`config.mk`:
```
export PLATFORM = ihp-sg13g2
export DESIGN_NAME = bcd_scan_display
export DESIGN_NICKNAME = d
export VERILOG_FILES = /design/src/rtl/bcd_scan_display.sv
export SDC_FILE = /design/constraint.sdc
export NUM_CORES = 1
export LEC_CHECK = 0
export ABC_AREA = 1
export BUFFER_PORTS_ARGS = -buffer_cell sg13g2_buf_2
export CORE_MARGIN = 24
export CORE_UTILIZATION = 50
export CTS_CLUSTER_SIZE = 8
export DETAILED_ROUTE_END_ITERATION = 8
export GPL_TIMING_DRIVEN = 0
export PLACE_DENSITY = 0.7
export SYNTH_ARGS = -nofsm -noshare
export SYNTH_HDL_FRONTEND = slang
export SYNTH_SLANG_ARGS = --single-unit
```
`constraint.sdc`:
```
create_clock -name Clk -period 2.1 [get_ports Clk]
set_input_delay 0.105 -clock Clk [delete_from_list [all_inputs] [get_ports Clk]]
set_output_delay 0.105 -clock Clk [all_outputs]
set_load 0.05 [all_outputs]
```
`src/rtl/bcd_scan_display.sv`:
```
// Sequential double-dabble BCD converter feeding a latched, time-multiplexed
// common-anode seven-segment display with blanking, overflow dashes and a letter digit.
module bcd_scan_display #(
  parameter int unsigned DATA_W   = 9,
  parameter int unsigned DIGITS   = 4,
  parameter int unsigned SCAN_DIV = 4,
  parameter int unsigned BLANK_LZ = 1
) (
  input  logic              Clk,
  input  logic              Reset,
  input  logic [DATA_W-1:0] bin_in,
  input  logic              load,
  input  logic              letter_en,
  input  logic [3:0]        letter_in,
  output logic              busy,
  output logic              done,
  output logic [DIGITS-1:0] AN,
  output logic [6:0]        seven_seg
);

  localparam int unsigned BcdW = 4 * DIGITS;
  localparam int unsigned CntW = $clog2(DATA_W + 1);
  localparam int unsigned IdxW = $clog2(DIGITS);
  localparam int unsigned DivW = (SCAN_DIV > 1) ? $clog2(SCAN_DIV) : 1;
  localparam logic [CntW-1:0] CntInit = CntW'(DATA_W);
  localparam logic [CntW-1:0] CntOne  = CntW'(1);
  localparam logic [IdxW-1:0] IdxLast = IdxW'(DIGITS - 1);
  localparam logic [DivW-1:0] DivLast = DivW'(SCAN_DIV - 1);
  localparam logic [6:0] SegDash  = 7'b0111111;
  localparam logic [6:0] SegBlank = 7'h7F;

  function automatic logic [6:0] hex_glyph(input logic [3:0] v);
    logic [6:0] g;
    case (v)
      4'h0: g = 7'h40;  4'h1: g = 7'h79;  4'h2: g = 7'h24;  4'h3: g = 7'h30;
      4'h4: g = 7'h19;  4'h5: g = 7'h12;  4'h6: g = 7'h02;  4'h7: g = 7'h78;
      4'h8: g = 7'h00;  4'h9: g = 7'h10;  4'hA: g = 7'h08;  4'hB: g = 7'h03;
      4'hC: g = 7'h46;  4'hD: g = 7'h21;  4'hE: g = 7'h06;  default: g = 7'h0E;
    endcase
    return g;
  endfunction

  logic [DATA_W-1:0] bin_q;
  logic [BcdW-1:0]   bcd_q, bcd_adj, bcd_next, disp_q;
  logic [CntW-1:0]   cnt_q;
  logic              busy_q, done_q, ovf_q, disp_ovf_q, shift_out;

  // One double-dabble iteration: add-3 correction, then shift in the next binary MSB.
  always_comb begin
    bcd_adj = '0;
    for (int i = 0; i < int'(DIGITS); i++) begin
      bcd_adj[4*i +: 4] = (bcd_q[4*i +: 4] >= 4'd5) ? bcd_q[4*i +: 4] + 4'd3 : bcd_q[4*i +: 4];
    end
    {shift_out, bcd_next} = {bcd_adj, bin_q[DATA_W-1]};
  end

  always_ff @(posedge Clk or posedge Reset) begin
    if (Reset) begin
      bin_q      <= '0;
      bcd_q      <= '0;
      cnt_q      <= '0;
      busy_q     <= 1'b0;
      done_q     <= 1'b0;
      ovf_q      <= 1'b0;
      disp_q     <= '0;
      disp_ovf_q <= 1'b0;
    end else begin
      done_q <= 1'b0;
      if (!busy_q) begin
        if (load) begin
          bin_q  <= bin_in;
          bcd_q  <= '0;
          ovf_q  <= 1'b0;
          cnt_q  <= CntInit;
          busy_q <= 1'b1;
        end
      end else begin
        bcd_q <= bcd_next;
        bin_q <= bin_q << 1;
        ovf_q <= ovf_q | shift_out;
        cnt_q <= cnt_q - 1'b1;
        if (cnt_q == CntOne) begin
          busy_q     <= 1'b0;
          done_q     <= 1'b1;
          disp_q     <= bcd_next;
          disp_ovf_q <= ovf_q | shift_out;
        end
      end
    end
  end

  logic [DivW-1:0]   div_q;
  logic [IdxW-1:0]   idx_q;
  logic [DIGITS-1:0] an_q;
  logic [6:0]        seg_q, seg_sel;
  logic              any_ovf, upper_zero;
  logic [3:0]        cur_nib;

  always_comb begin
    any_ovf    = disp_ovf_q | (letter_en & (disp_q[BcdW-1 -: 4] != 4'd0));
    upper_zero = 1'b1;
    for (int i = 0; i < int'(DIGITS); i++) begin
      if (i >= int'(idx_q) && disp_q[4*i +: 4] != 4'd0) upper_zero = 1'b0;
    end
    cur_nib = disp_q[4*int'(idx_q) +: 4];
    if (letter_en && idx_q == IdxLast) begin
      seg_sel = hex_glyph(letter_in);
    end else if (any_ovf) begin
      seg_sel = SegDash;
    end else if (BLANK_LZ != 0 && idx_q != '0 && upper_zero) begin
      seg_sel = SegBlank;
    end else begin
      seg_sel = hex_glyph(cur_nib);
    end
  end

  // AN and segments are registered together so a digit never shows its neighbour's glyph.
  always_ff @(posedge Clk or posedge Reset) begin
    if (Reset) begin
      div_q <= '0;
      idx_q <= '0;
      an_q  <= '1;
      seg_q <= SegBlank;
    end else if (div_q == DivLast) begin
      div_q <= '0;
      an_q  <= ~({{(DIGITS-1){1'b0}}, 1'b1} << idx_q);
      seg_q <= seg_sel;
      idx_q <= (idx_q == IdxLast) ? '0 : idx_q + 1'b1;
    end else begin
      div_q <= div_q + 1'b1;
    end
  end

  assign busy      = busy_q;
  assign done      = done_q;
  assign AN        = an_q;
  assign seven_seg = seg_q;

endmodule

```
==> results.md, run 1 <==
Synth:
- Ranked by total cell area, the synthesized netlist is headed by dfrbpq_1 50%, nand2_1 9.6%, o21ai_1 6.5%, nor2_1 6.1%, inv_1 4.6%.
- The yosys synthesis warning count is 1.
- The sequential cell area fraction in the yosys report is about 50%.
- The cell type contributing the most total cell area after synthesis is dfrbpq_1.
- A synthesized cell averages 14.49 sq um.
- The unique cell type count in the Yosys netlist is 26.
- Summing every instance area after synthesis gives 6258 sq um.
- The share of Yosys cell area claimed by the top area cell type is 50.10%.
- After synthesis the netlist holds a flip-flop and latch count of 64.
- In the synthesized netlist, the number of instances is 432.
- The net count after synthesis is 449.

CTS:
- The number of post-CTS setup repair buffers is 0.
- The number of buffers created by CTS is 17.
- In this run the clock root is driven by a buf_4.
- At the later pin of the worst-skew pair, clock insertion delay measures 0.33 ns.
- TritonCTS built the clock tree.
- The number of hold buffers added after CTS was 10.
- Clock-pin slew was measured on the worst setup and hold paths at 0.03 ns.
- The number of cells upsized or downsized after cts is 0.
- The count of clock tree sinks is 64.
- In this run the number of H-tree levels came out at 4.
- In this run the deepest clock path goes through 2 buffers.

Route:
- Dividing the detail-routed via count by the number of cells gives 5.918.
- The DRC violation total after the first TritonRoute iteration is 133.
- In this run the remaining antenna-violating nets after routing total 0.
- The average wire per standard cell is 21.31 um.
- Wires add up to 10870 um.
- The first detailed-routing pass ran for 4 iterations.
- The detailed router placed 3018 vias in this run.
- The post-route DRC violation count is 0.

Timing:
- Setup violations remaining at the end of the flow were counted as 0.
- For the pin with the worst max-slew slack, the measured transition is 0.2766 ns.
- Setup repair after global routing left no endpoint under its margin.
- The final hold violation count is 0.
- Subtracting the final worst setup slack from the clock period gives ~1.5 ns.
- The max-fanout violation count was 1.
- The number of pins exceeding their max-slew limit in the final report is 0.
- In this run the tightest slew margin relative to its limit is 88.97%.
- For the final routed database, the setup TNS stands at 0 ns.
- After layout, the worst path uses 71.79% of the clock period.
- For this run, the top clock speed supported by timing is 663.3 MHz.
- Clock skew on the completed layout was measured at 0.002721 ns.

Worst setup path:
- In this run the worst path has a maximum fanout of 8.
- Among all stages on the critical path, the largest delay is contributed by buf_1.
- The data arrival time of the critical path is 1.71 ns.
- The worst setup path is of the reg2reg kind.
- Walking the worst path, the cells encountered are buf_2 > inv_2 > nor4_2 > buf_4 > buf_1 > buf_4 > buf_1 > a21oi_1.
- The kind of end point of the critical path is a flop.
- At the worst endpoint, the required time is 2.30 ns.
- For this run, the slowest stage of the critical path takes 0.20 ns.
- The sort of element at the start of the critical path is a flop.

Run status:
- The final reports fail on max-fanout violations.
- The flow ran to the end, but the final reports show violations.

Pwr:
- Across the VDD grid, the largest voltage drop is 0.006701 V.
- Power comes to 4.563 mW.
- The areal power density over the cells is 630.7 nW/um^2.
- The leakage power of the design is 331.6 nW.

Finish:
- Cells with a size suffix above 1 make up 14.90% of the layout.
- The final net count is 529.
- 0 antenna diodes ended up in the layout.
- From synthesis to final layout, the design area changed by 15.60%.
- In the layout the commonest cells are 83 x nand2_1, 64 x dfrbpq_1, 53 x inv_1, 53 x nor2_1, 45 x o21ai_1.
- The library cell used most frequently in the layout, excluding fill and tap cells, is nand2_1.
- The number of fillers in the final layout is 621.

Hold path:
- The classification of the worst-slack hold path is in2reg.

Floorplanning:
- The number of core rows is 28.
- Measured along the y axis, the die boundary spans 159.9 um.
- The die is roughly 160 um wide.
- The design received a total of 0 well taps at floorplan.
- The core region area is 11840 sq um.
- The number of primary I/O pins is 30.
- The initial core utilization is 52.87%.
- The area of the die is 25560 sq um.

GRT:
- The via count of the first global-routing pass is 3059.
- The first-pass GRT wire length is 17960 um.
- The global-route usage over all layers is 5.996%.
- The total overflow reported by the global router is 0.
- The number of antenna violations at the first check in global routing came to 0.
- The largest net degree at the start of global routing is 17.

Run:
- The count of maximum capacitance violations is 0.

Placed design:
- The port buffer count is 28.
- The post-detailed-placement half-perimeter wirelength is 8454 um.
- Routability-driven placement finished with a final weighted congestion of 0.4884.
-- synthesized netlist by cell type --
cell,number
a21oi_1,30
nor2_2,9
xnor2_1,8
a22oi_1,9
nor2_1,53
nor2b_1,3
dfrbpq_1,64
nor3_1,9
nand2_2,6
a21oi_2,2
xor2_1,1
nand3b_1,2
inv_2,4
o21ai_1,45
buf_2,2
nor4_2,1
buf_1,6
nor3_2,1
mux2_1,7
nor2b_2,2
inv_1,53
nand3_1,26
nand2b_1,2
nand2_1,83
buf_8,2
buf_4,2
-- area by class of cell --
cell class,instances,area [sq um],share of cell area [%]
buffer,12,137.9,1.906
clock buffer,17,391.9,5.418
inverter,57,317.5,4.389
multi-input combinational,299,2667,36.87
sequential,64,3135,43.34
timing repair buffer,61,584.2,8.076
-- state kept, by name, indices dropped and copies added, names as in the netlist, 2 cells and up --
| signal | flops |
|---|---|
| AN | 4 |
| bcd_q | 16 |
| bin_q | 9 |
| cnt_q | 4 |
| disp_q | 16 |
| div_q | 2 |
| idx_q | 2 |
| seven_seg | 7 |
-- logic make-up (layout without fill, tap and decap cells) --
| kind of cell | Yosys count | after routing | share of synthesized area [%] |
|---|---|---|---|
| buffers and inverters | 69 | 147 | 7.278 |
| AOI/OAI and AO/OA | 86 | 86 | 12.90 |
| xor gates and xnor gates | 9 | 9 | 2.088 |
| muxes | 7 | 7 | 2.030 |
| and+or+nand+nor | 197 | 197 | 25.60 |
| DFF | 64 | 64 | 50.10 |
-- through the flow --
step / setup slack (ns) / std cells / utilization (%) / hold slack [ns] / area (sq um)
2_1_floorplan: 0.6662 / 432 / - / 0.2044 / 6258
3_3_place_gp: 0.2249 / 460 / 55.01 / 0.2582 / 6512
3_5_place_dp: 0.5949 / 483 / 56.42 / 0.2629 / 6679
4_1_cts: 0.5792 / 510 / 61.11 / 0.06266 / 7234
5_1_grt: 0.4629 / 510 / 61.11 / 0.05901 / 7234
6_report: 0.5923 / 510 / 61.11 / 0.07970 / 7234
-- layer usage --
metal / wire (um) / track usage, % / vias to the layer above
Metal3: 4638 / 9.655 / 64
Metal5: 0 / 0 / -
Metal4: 341 / 0 / 0
Metal2: 5885 / 14.90 / 1348
Metal1: - / - / 1606
-- critical path, delay by kind of cell, from the launching register on --
family | cells | cell delay, ns
buffers and inverters | 6 | 0.91
AO/OA/AOI/OAI | 1 | 0.10
flip-flops | 1 | 0.18
AND/OR/NAND/NOR | 1 | 0.19
-- worst paths after layout --
path                                     from                  endpoint  slack, ns  cells past startpoint
max in group asynchronous               Reset      bin_q[2]$_DFFE_PP0P_       1.39                      5
min in group asynchronous               Reset            done$_DFF_PP0_       0.15                      3
min                              letter_in[3]  seven_seg[3]$_DFFE_PP1P_       0.08                      4
max                            busy$_DFF_PP0_     disp_q[0]$_DFFE_PP0P_       0.59                      8
min reg2reg                div_q[0]$_DFF_PP0_        div_q[0]$_DFF_PP0_       0.27                      1
max reg2reg                    busy$_DFF_PP0_     disp_q[0]$_DFFE_PP0P_       0.59                      8
-- power by group --
part           switching, mW  internal (mW)
clock                  0.329          0.572
combinational          0.748          0.469
sequential             0.187           2.26
Note: power is estimated with default switching activity, not from simulation.
==> run 2, diff against run 1 <==
--- a/config.mk
+++ b/config.mk
@@ -12,7 +12,7 @@
 export CTS_CLUSTER_SIZE = 8
 export DETAILED_ROUTE_END_ITERATION = 8
 export GPL_TIMING_DRIVEN = 0
-export PLACE_DENSITY = 0.7
+export PLACE_DENSITY = 0.73
 export SYNTH_ARGS = -nofsm -noshare
 export SYNTH_HDL_FRONTEND = slang
 export SYNTH_SLANG_ARGS = --single-unit
==> constraint.sdc (replaced) <==
create_clock -name Clk -period 1.36 [get_ports Clk]
set_input_delay 0.068 -clock Clk [delete_from_list [all_inputs] [get_ports Clk]]
set_output_delay 0.068 -clock Clk [all_outputs]
set_load 0.05 [all_outputs]
==> run 2 against run 1 <==
The flow still finishes with violations (max-fanout violations). Die area did not move. Global-route usage rose by 0.36 points. Cell count rose by 1.6%. Critical path type unchanged. Largest cell class unchanged.
==> results.md, run 2 (synthesis gave the netlist of run 1 again) <==
Run status:
- The flow ran to the end, but the final reports show violations.
- The final reports fail on max-fanout violations.

Finish:
- The number of fillers in the final layout is 615.
- Relative to the synthesized area, the layout overhead comes to 17.02%.
- The finished layout holds about 520 standard cells, fillers aside.
- 0 antenna diodes ended up in the layout.
- The top cell types in the final layout, fill and taps aside, are 81 x nand2_1, 62 x dfrbpq_1, 53 x nor2_1.
- The most frequent standard cell in the layout excluding fill and tap cells is nand2_1.
- In the final design database the tool counted 537 nets.
- Of the cells placed in the final design, the portion with a size suffix greater than 1 is approximately 17%.
- The largest registers in the layout are bcd_q (16), disp_q (16), bin_q (9).

GRT:
- The number of antenna violations at the first check in global routing is 0.
- The global-route usage over all layers is 6.360%.
- The first-pass GRT wire length is 18660 um.
- The total overflow reported by the global router is 0.
- The largest net degree at the start of global routing is 17.
- The via count of the first global-routing pass was between 3000 and 4000.

Timing:
- After layout, the worst setup slack is 0.09464 ns.
- The worst setup skew after layout is 0.003086 ns.
- Based on the critical path, the design can be clocked at up to 790.3 MHz.
- The relative slew slack is 87.78%.
- The final setup violation count is 0.
- The max-fanout violation count is 1.
- The number of pins exceeding their max-slew limit in the final report is 0.
- The slew at the pin closest to its max-slew limit is 0.3063 ns.
- Counting I/O delays and the setup requirement, the final critical path takes roughly 1.3 ns.
- The final worst-path cycle share is between 90% and 100%.
- The final hold violation count is 0.

CTS:
- The maximum clock path buffer count is 2.
- The clock-pin transition on the worst setup and hold timing paths is 0.03 ns.
- The clock latency on the worst-skew pair is 0.33 ns.
- The CTS tree is done.
- The count of clock tree sinks is 64.
- The H-tree was split into 4 levels.
- Counting the buffers created by CTS gives 17.
- In this run the clock root is driven by a buf_4.

Floorplanning:
- The tap cell count is 0.
- From left edge to right edge, the die measures 159.9 um.
- The area of the die is 25560 sq um.
- 30 I/O pins were placed.
- The total area inside the core boundary comes to 11840 sq um.
- From bottom edge to top edge, the die measures 159.9 um.
- The number of core rows is 28.
- The initial core utilization is a little over half.

Worst setup path:
- The worst setup path is of the reg2reg kind.
- The critical path goes through buf_2 > inv_4 > nor4_2 > buf_4 > buf_4 > buf_4 > buf_2 > a21oi_1.
- The worst-case register-to-register setup slack is 0.09 ns.
- Counting stages on the worst path, the most repeated cell is buf_4.
- STA puts the critical path data required time at approximately 1.6 ns.
- For the worst setup path, the data arrival time is 1.47 ns.
- The maximum fanout count along the critical path is 8.
- Among all stages on the critical path, the largest delay is contributed by dfrbpq_1.
- The worst setup path is captured at a flop.
- The worst setup path is launched from a flop.
- The largest single stage delay on the critical path is 0.19 ns.

Pwr:
- Per report_power, the sequential group accounts for 53.0% of the total.
- Cell internal power was estimated by the tool at 5.124 mW.
- The worst vdd rail ir drop is 0.008489 V.
- Combinational logic is responsible for a little over a quarter of the overall power.
- The switching part of the total is around 28%.
- Dividing total power by cell area gives a power density of 974.1 nW/um^2.
- The net switching power of the design is 2.009 mW.
- The clock share of power is 19.6%.
- In this run the static leakage power is ~330 nW.

Placed design:
- The final weighted congestion in routability-driven placement is 0.4865.
- The port buffer count is 28.
- Before CTS, the worst setup slack after placement is -0.1290 ns.
- After legalization and detailed placement, the total HPWL measured 8713 um.
- The cell count after placement is 484.

Route:
- For this run, design rule violations remaining after detail routing come to 0.
- In this run the remaining antenna-violating nets after routing total 0.
- The average wire per standard cell is 22.50 um.
- The via density per instance is about 6.
- For this block, the via count after detailed routing is 3110.
- The total length of routed wires is 11650 um.
- The first detailed-routing pass took 4 iterations.
- The DRC violation total after the first TritonRoute iteration is 197.

Hold path:
- The path class of the tightest hold or removal check is in2reg.

Run:
- The count of maximum capacitance violations is 0.
-- run 2: critical path, delay by kind of cell (launching register included) --
family / cells / cell delay [ns]
buffers and inverters: 6 / 0.70
flip-flops: 1 / 0.19
AND/OR/NAND/NOR: 1 / 0.17
AO/OA/AOI/OAI: 1 / 0.08
-- run 2: metrics by stage --
step / instance area (sq um) / hold WS, ns / power [mW] / util, % / TNS [ns]
after CTS: 7258 / 0.02750 / 7.118 / 61.31 / 0
after global routing: 7323 / 0.02629 / 7.535 / 61.86 / -0.003378
after global placement: 6514 / 0.2380 / 5.533 / 55.03 / 0
final: 7323 / 0.03714 / 7.133 / 61.86 / 0
after floorplan: 6260 / 0.1674 / 5.149 / - / 0
after detailed placement: 6688 / 0.2497 / 5.679 / 56.50 / -0.9217
-- run 2: area by class of cell --
type	count	area (sq um)	area share (%)
Buffer	12	137.9	1.883
Timing Repair Buffer	69	656.8	8.969
Inverter	57	323.0	4.410
Sequential cell	64	3139	42.86
Multi-Input combinational cell	299	2674	36.52
Clock buffer	17	391.9	5.352
-- run 2: final timing paths --
path / depth (start not counted) / to / start
worst max register to register: 8 / disp_q[2]$_DFFE_PP0P_ / busy$_DFF_PP0_
max in group asynchronous: 5 / disp_q[13]$_DFFE_PP0P_ / Reset
worst min-delay path: 4 / seven_seg[3]$_DFFE_PP1P_ / letter_in[3]
worst min register to register: 1 / div_q[1]$_DFF_PP0_ / div_q[1]$_DFF_PP0_
min in group asynchronous: 4 / disp_q[2]$_DFFE_PP0P_ / Reset
worst max-delay path: 8 / disp_q[2]$_DFFE_PP0P_ / busy$_DFF_PP0_
-- run 2: per-layer routing --
layer / global-route usage (%) / routed length [um]
Metal5: 0 / 0
Metal4: 0.1397 / 351
Metal3: 9.385 / 4809
Metal2: 16.77 / 6491
-- run 2: power by group through the flow --
stage | registers [mW] | clock network [mW] | logic [mW]
6_report | 3.78 | 1.40 | 1.95
4_1_cts | 3.79 | 1.42 | 1.91
2_1_floorplan | 3.75 | 0 | 1.40
5_1_grt | 3.85 | 1.51 | 2.18
3_3_place_gp | 3.79 | 0 | 1.74
3_5_place_dp | 3.81 | 0 | 1.87
-- run 2: timing repair --
action                                 CTS  global route
gates resized for setup                  4             6
endpoints found under the hold margin   10             0
pin swaps                                1             4
hold buffers                            10             0
setup buffers                            1             6
setup endpoints to repair               10            14
==> run 3, diff against run 2 <==
--- a/config.mk
+++ b/config.mk
@@ -8,11 +8,11 @@
 export ABC_AREA = 1
 export BUFFER_PORTS_ARGS = -buffer_cell sg13g2_buf_2
 export CORE_MARGIN = 24
-export CORE_UTILIZATION = 50
+export CORE_UTILIZATION = 54
 export CTS_CLUSTER_SIZE = 8
 export DETAILED_ROUTE_END_ITERATION = 8
 export GPL_TIMING_DRIVEN = 0
-export PLACE_DENSITY = 0.73
+export PLACE_DENSITY = 0.78
 export SYNTH_ARGS = -nofsm -noshare
 export SYNTH_HDL_FRONTEND = slang
 export SYNTH_SLANG_ARGS = --single-unit
==> run 3 against run 2 <==
The run still ends with max-fanout violations unresolved. Combinational power is 3% lower. Fmax is 0.97% lower. Setup slack got worse by 0.012 ns. Clock power about the same. Via count decreased by 1.5%. Largest power group unchanged. Sequential share of layout area grew 0.38 points. Power decreased by 1.0%. Sequential power barely moved. Routed wire length decreased by 7.1%. First-iteration DRC count grew 9.6%. Largest cell class unchanged.
==> results.md, run 3 (synthesis gave the netlist of run 1 again) <==
Run status:
- The run finished, with violations left.
- The final reports fail on max-fanout violations.

GRT:
- The via count of the first global-routing pass was 3019.
- For this run, the total global-route usage over all layers was measured as around 6.4%.
- For this run the aggregate overflow at the end of global routing stands at 0.
- The first-pass GRT wire length is approximately 18000 um.
- Entering global routing, the biggest net connects 17 pins.
- The number of antenna violations at the first check in global routing is 0.

Route:
- The number of nets with antenna violations after routing is 0.
- The total length of routed wires is 10830 um.
- For this block, wires on Metal2 add up to 5918 um.
- The via density per instance is 5.992.
- After detailed routing, the Metal4 layer carries about 380 um of wire.
- The routed layout has 3062 vias.
- The post-route DRC violation count is 0.
- The first TritonRoute pass finished after 4 iterations.
- Dividing the detail-routed wire length by the instance count gives roughly 21 um.
- After detailed routing, the Metal3 layer carries 4524 um of wire.
- The DRC violation total after the first TritonRoute iteration is between 200 and 250.

CTS:
- The clock-pin transition on the worst setup and hold timing paths is 0.03 ns.
- The clock latency on the worst-skew pair is about 0.33 ns.
- The count of clock tree sinks is between 60 and 70.
- TritonCTS built the clock tree.
- The number of H-tree branching levels is 4.
- The number of buffers created by CTS is 17.
- Clock tree synthesis selected as its root buffer the cell buf_4.
- The longest clock path from root to sink contains 2 buffers.

Finish:
- The fraction of layout cells with a size suffix above 1 is 16.24%.
- The area added between synthesis and finish is 16.00%.
- After the last flow step, the layout net total stands at between 500 and 600.
- In the layout the commonest cells are 83 x nand2_1, 62 x dfrbpq_1, 53 x nor2_1.
- The most frequent standard cell in the layout excluding fill and tap cells is nand2_1.
- The largest registers in the layout are bcd_q (16), disp_q (16), bin_q (9).
- The number of antenna diodes in the final layout is 0.
- The non-filler instance count after layout is slightly above 500.
- Cells fill between 60% and 70% of the core in the end.
- Summing all non-filler instances in the final layout gives an area of 7259 sq um.

Timing:
- Once routing completed, OpenROAD measured the worst setup slack at a little over 0.08 ns.
- Static timing analysis puts the maximum clock frequency at 782.6 MHz.
- After layout, the worst path uses 93.95% of the clock period.
- The worst path needs 1.278 ns of the cycle, external delays included.
- The final setup violation count is 0.
- The tightest hold path in the finished design has a slack of 0.04523 ns.
- Setup repair after global routing could not meet its margin everywhere.
- The worst setup skew after layout is 0.001708 ns.
- The final hold violation count is 0.
- The relative slew slack is between 80% and 90%.
- The max-fanout violation count is 1.
- The number of pins exceeding their max-slew limit in the final report is 0.
- In the final timing run, aggregate negative setup slack is 0 ns.
- The slew at the pin closest to its max-slew limit is around 0.30 ns.

Floorplanning:
- The core region is ~11000 sq um.
- The initial core utilization is 57.03%.
- Across the placement rows, the number of tap cells is 0.
- The number of primary I/O pins is 30.
- The die boundary width is 155.7 um.
- The floorplan step set the die height to between 150 and 200 um.
- The number of core rows is 27.
- The die covers 24230 sq um.

Pwr:
- For this design the ratio of total power to cell area is 972.3 nW/um^2.
- The analysis attributes to net switching a power of between 1.5 and 2 mW.
- The combinational share of power is 26.8%.
- Of the total power, the share spent switching nets is 27.66%.
- The clock share of power is 19.6%.
- The sequential group share of total power is 53.6%.
- The design internal power is 5.106 mW.
- The worst vdd rail ir drop is 0.01421 V.
- The leakage power of the design is 281.0 nW.
- The design draws 7.058 mW.

Placed design:
- The post-detailed-placement cell area is 6681 sq um.
- The cell count after placement is 483.
- Input and output buffers added on the ports amount to 28.
- At the end of routability-driven placement, the weighted congestion stood at between 0.4 and 0.5.
- The worst slack after detailed placement is -0.1194 ns.
- After legalization and detailed placement, the total HPWL measured 8272 um.

Worst setup path:
- The worst setup path is launched from a flop.
- The worst register-to-register path ends at seven_seg[0]$_DFFE_PP1P_.
- STA puts the critical path data required time at 1.56 ns.
- The worst setup path is of the reg2reg kind.
- The startpoint of the worst setup timing path is idx_q[0]$_DFFE_PP0P_.
- Setup slack on the worst reg-to-reg path comes out at slightly above 0.08 ns.
- The end of the critical path is seven_seg[0]$_DFFE_PP1P_.
- The data arrival time of the critical path is 1.48 ns.
- Of all nets on the critical path, the largest fanout is 8.
- Counting cells, the worst reg-to-reg path comes to 11.
- STA classifies the critical path endpoint as a flop.
- The startpoint of the most critical register-to-register path is idx_q[0]$_DFFE_PP0P_.

Run:
- The count of maximum capacitance violations is 0.

Hold path:
- The min-delay analysis places its worst path in the category in2reg.
run 3: changes by cell type in the layout (fill, tap and decap cells not counted):
cell	before	now
inv_2	4	5
inv_4	1	0
buf_1	32	26
buf_2	34	33
nand2_1	81	83
nand2_2	8	6
run 3: worst min-delay path by stage:
stage / from / endpoint / slack, ns / cells after the start
after global routing: letter_in[3] / seven_seg[3]$_DFFE_PP1P_ / 0.02 / 4
after floorplan: bin_in[0] / bin_q[0]$_DFFE_PP0P_ / 0.17 / 2
final: letter_in[3] / seven_seg[3]$_DFFE_PP1P_ / 0.05 / 4
after global placement: bin_in[0] / bin_q[0]$_DFFE_PP0P_ / 0.23 / 3
after detailed placement: bin_in[0] / bin_q[0]$_DFFE_PP0P_ / 0.25 / 3
after CTS: letter_in[3] / seven_seg[3]$_DFFE_PP1P_ / 0.03 / 4
run 3: power by group through the flow:
stage / combinational, mW / sequential [mW] / clock [mW]
after floorplan: 1.40 / 3.75 / 0
after global placement: 1.74 / 3.79 / 0
after detailed placement: 1.83 / 3.81 / 0
after CTS: 1.87 / 3.78 / 1.42
after global routing: 2.13 / 3.84 / 1.50
final: 1.89 / 3.78 / 1.38
run 3: repair_timing:
action / 4_1_cts / 5_1_grt
hold endpoints to repair: 11 / 0
hold buffers: 10 / 0
pin swaps: 0 / 3
resized for setup: 2 / 5
setup endpoints to repair: 8 / 15
setup buffers: 0 / 1
run 3: per-layer routing:
metal   vias to the layer above  part of all wire, %  track usage, %
Metal2                     1380                   55           17.01
Metal1                     1605                    -               -
Metal5                        -                    0               0
Metal3                       77                   42           9.560
Metal4                        0                  3.5               0
run 3: area by class of cell:
cell class / count / area, sq um
inverter: 57 / 319.3
sequential: 64 / 3139
timing repair buffer: 62 / 604.2
clock buffer: 17 / 391.9
multi-input combinational: 299 / 2667
fill: 528 / 3714
buffer: 12 / 137.9
run 3: critical path, stage by stage, from the launching register on:
cell	delay, ns
dfrbpq_2	0.23
buf_8	0.10
buf_2	0.11
nand3_1	0.06
nand2_1	0.08
nor2_2	0.17
nor2_2	0.11
nand2_2	0.05
nand2_2	0.06
nor2b_2	0.05
nand2_1	0.07
a21oi_1	0.07
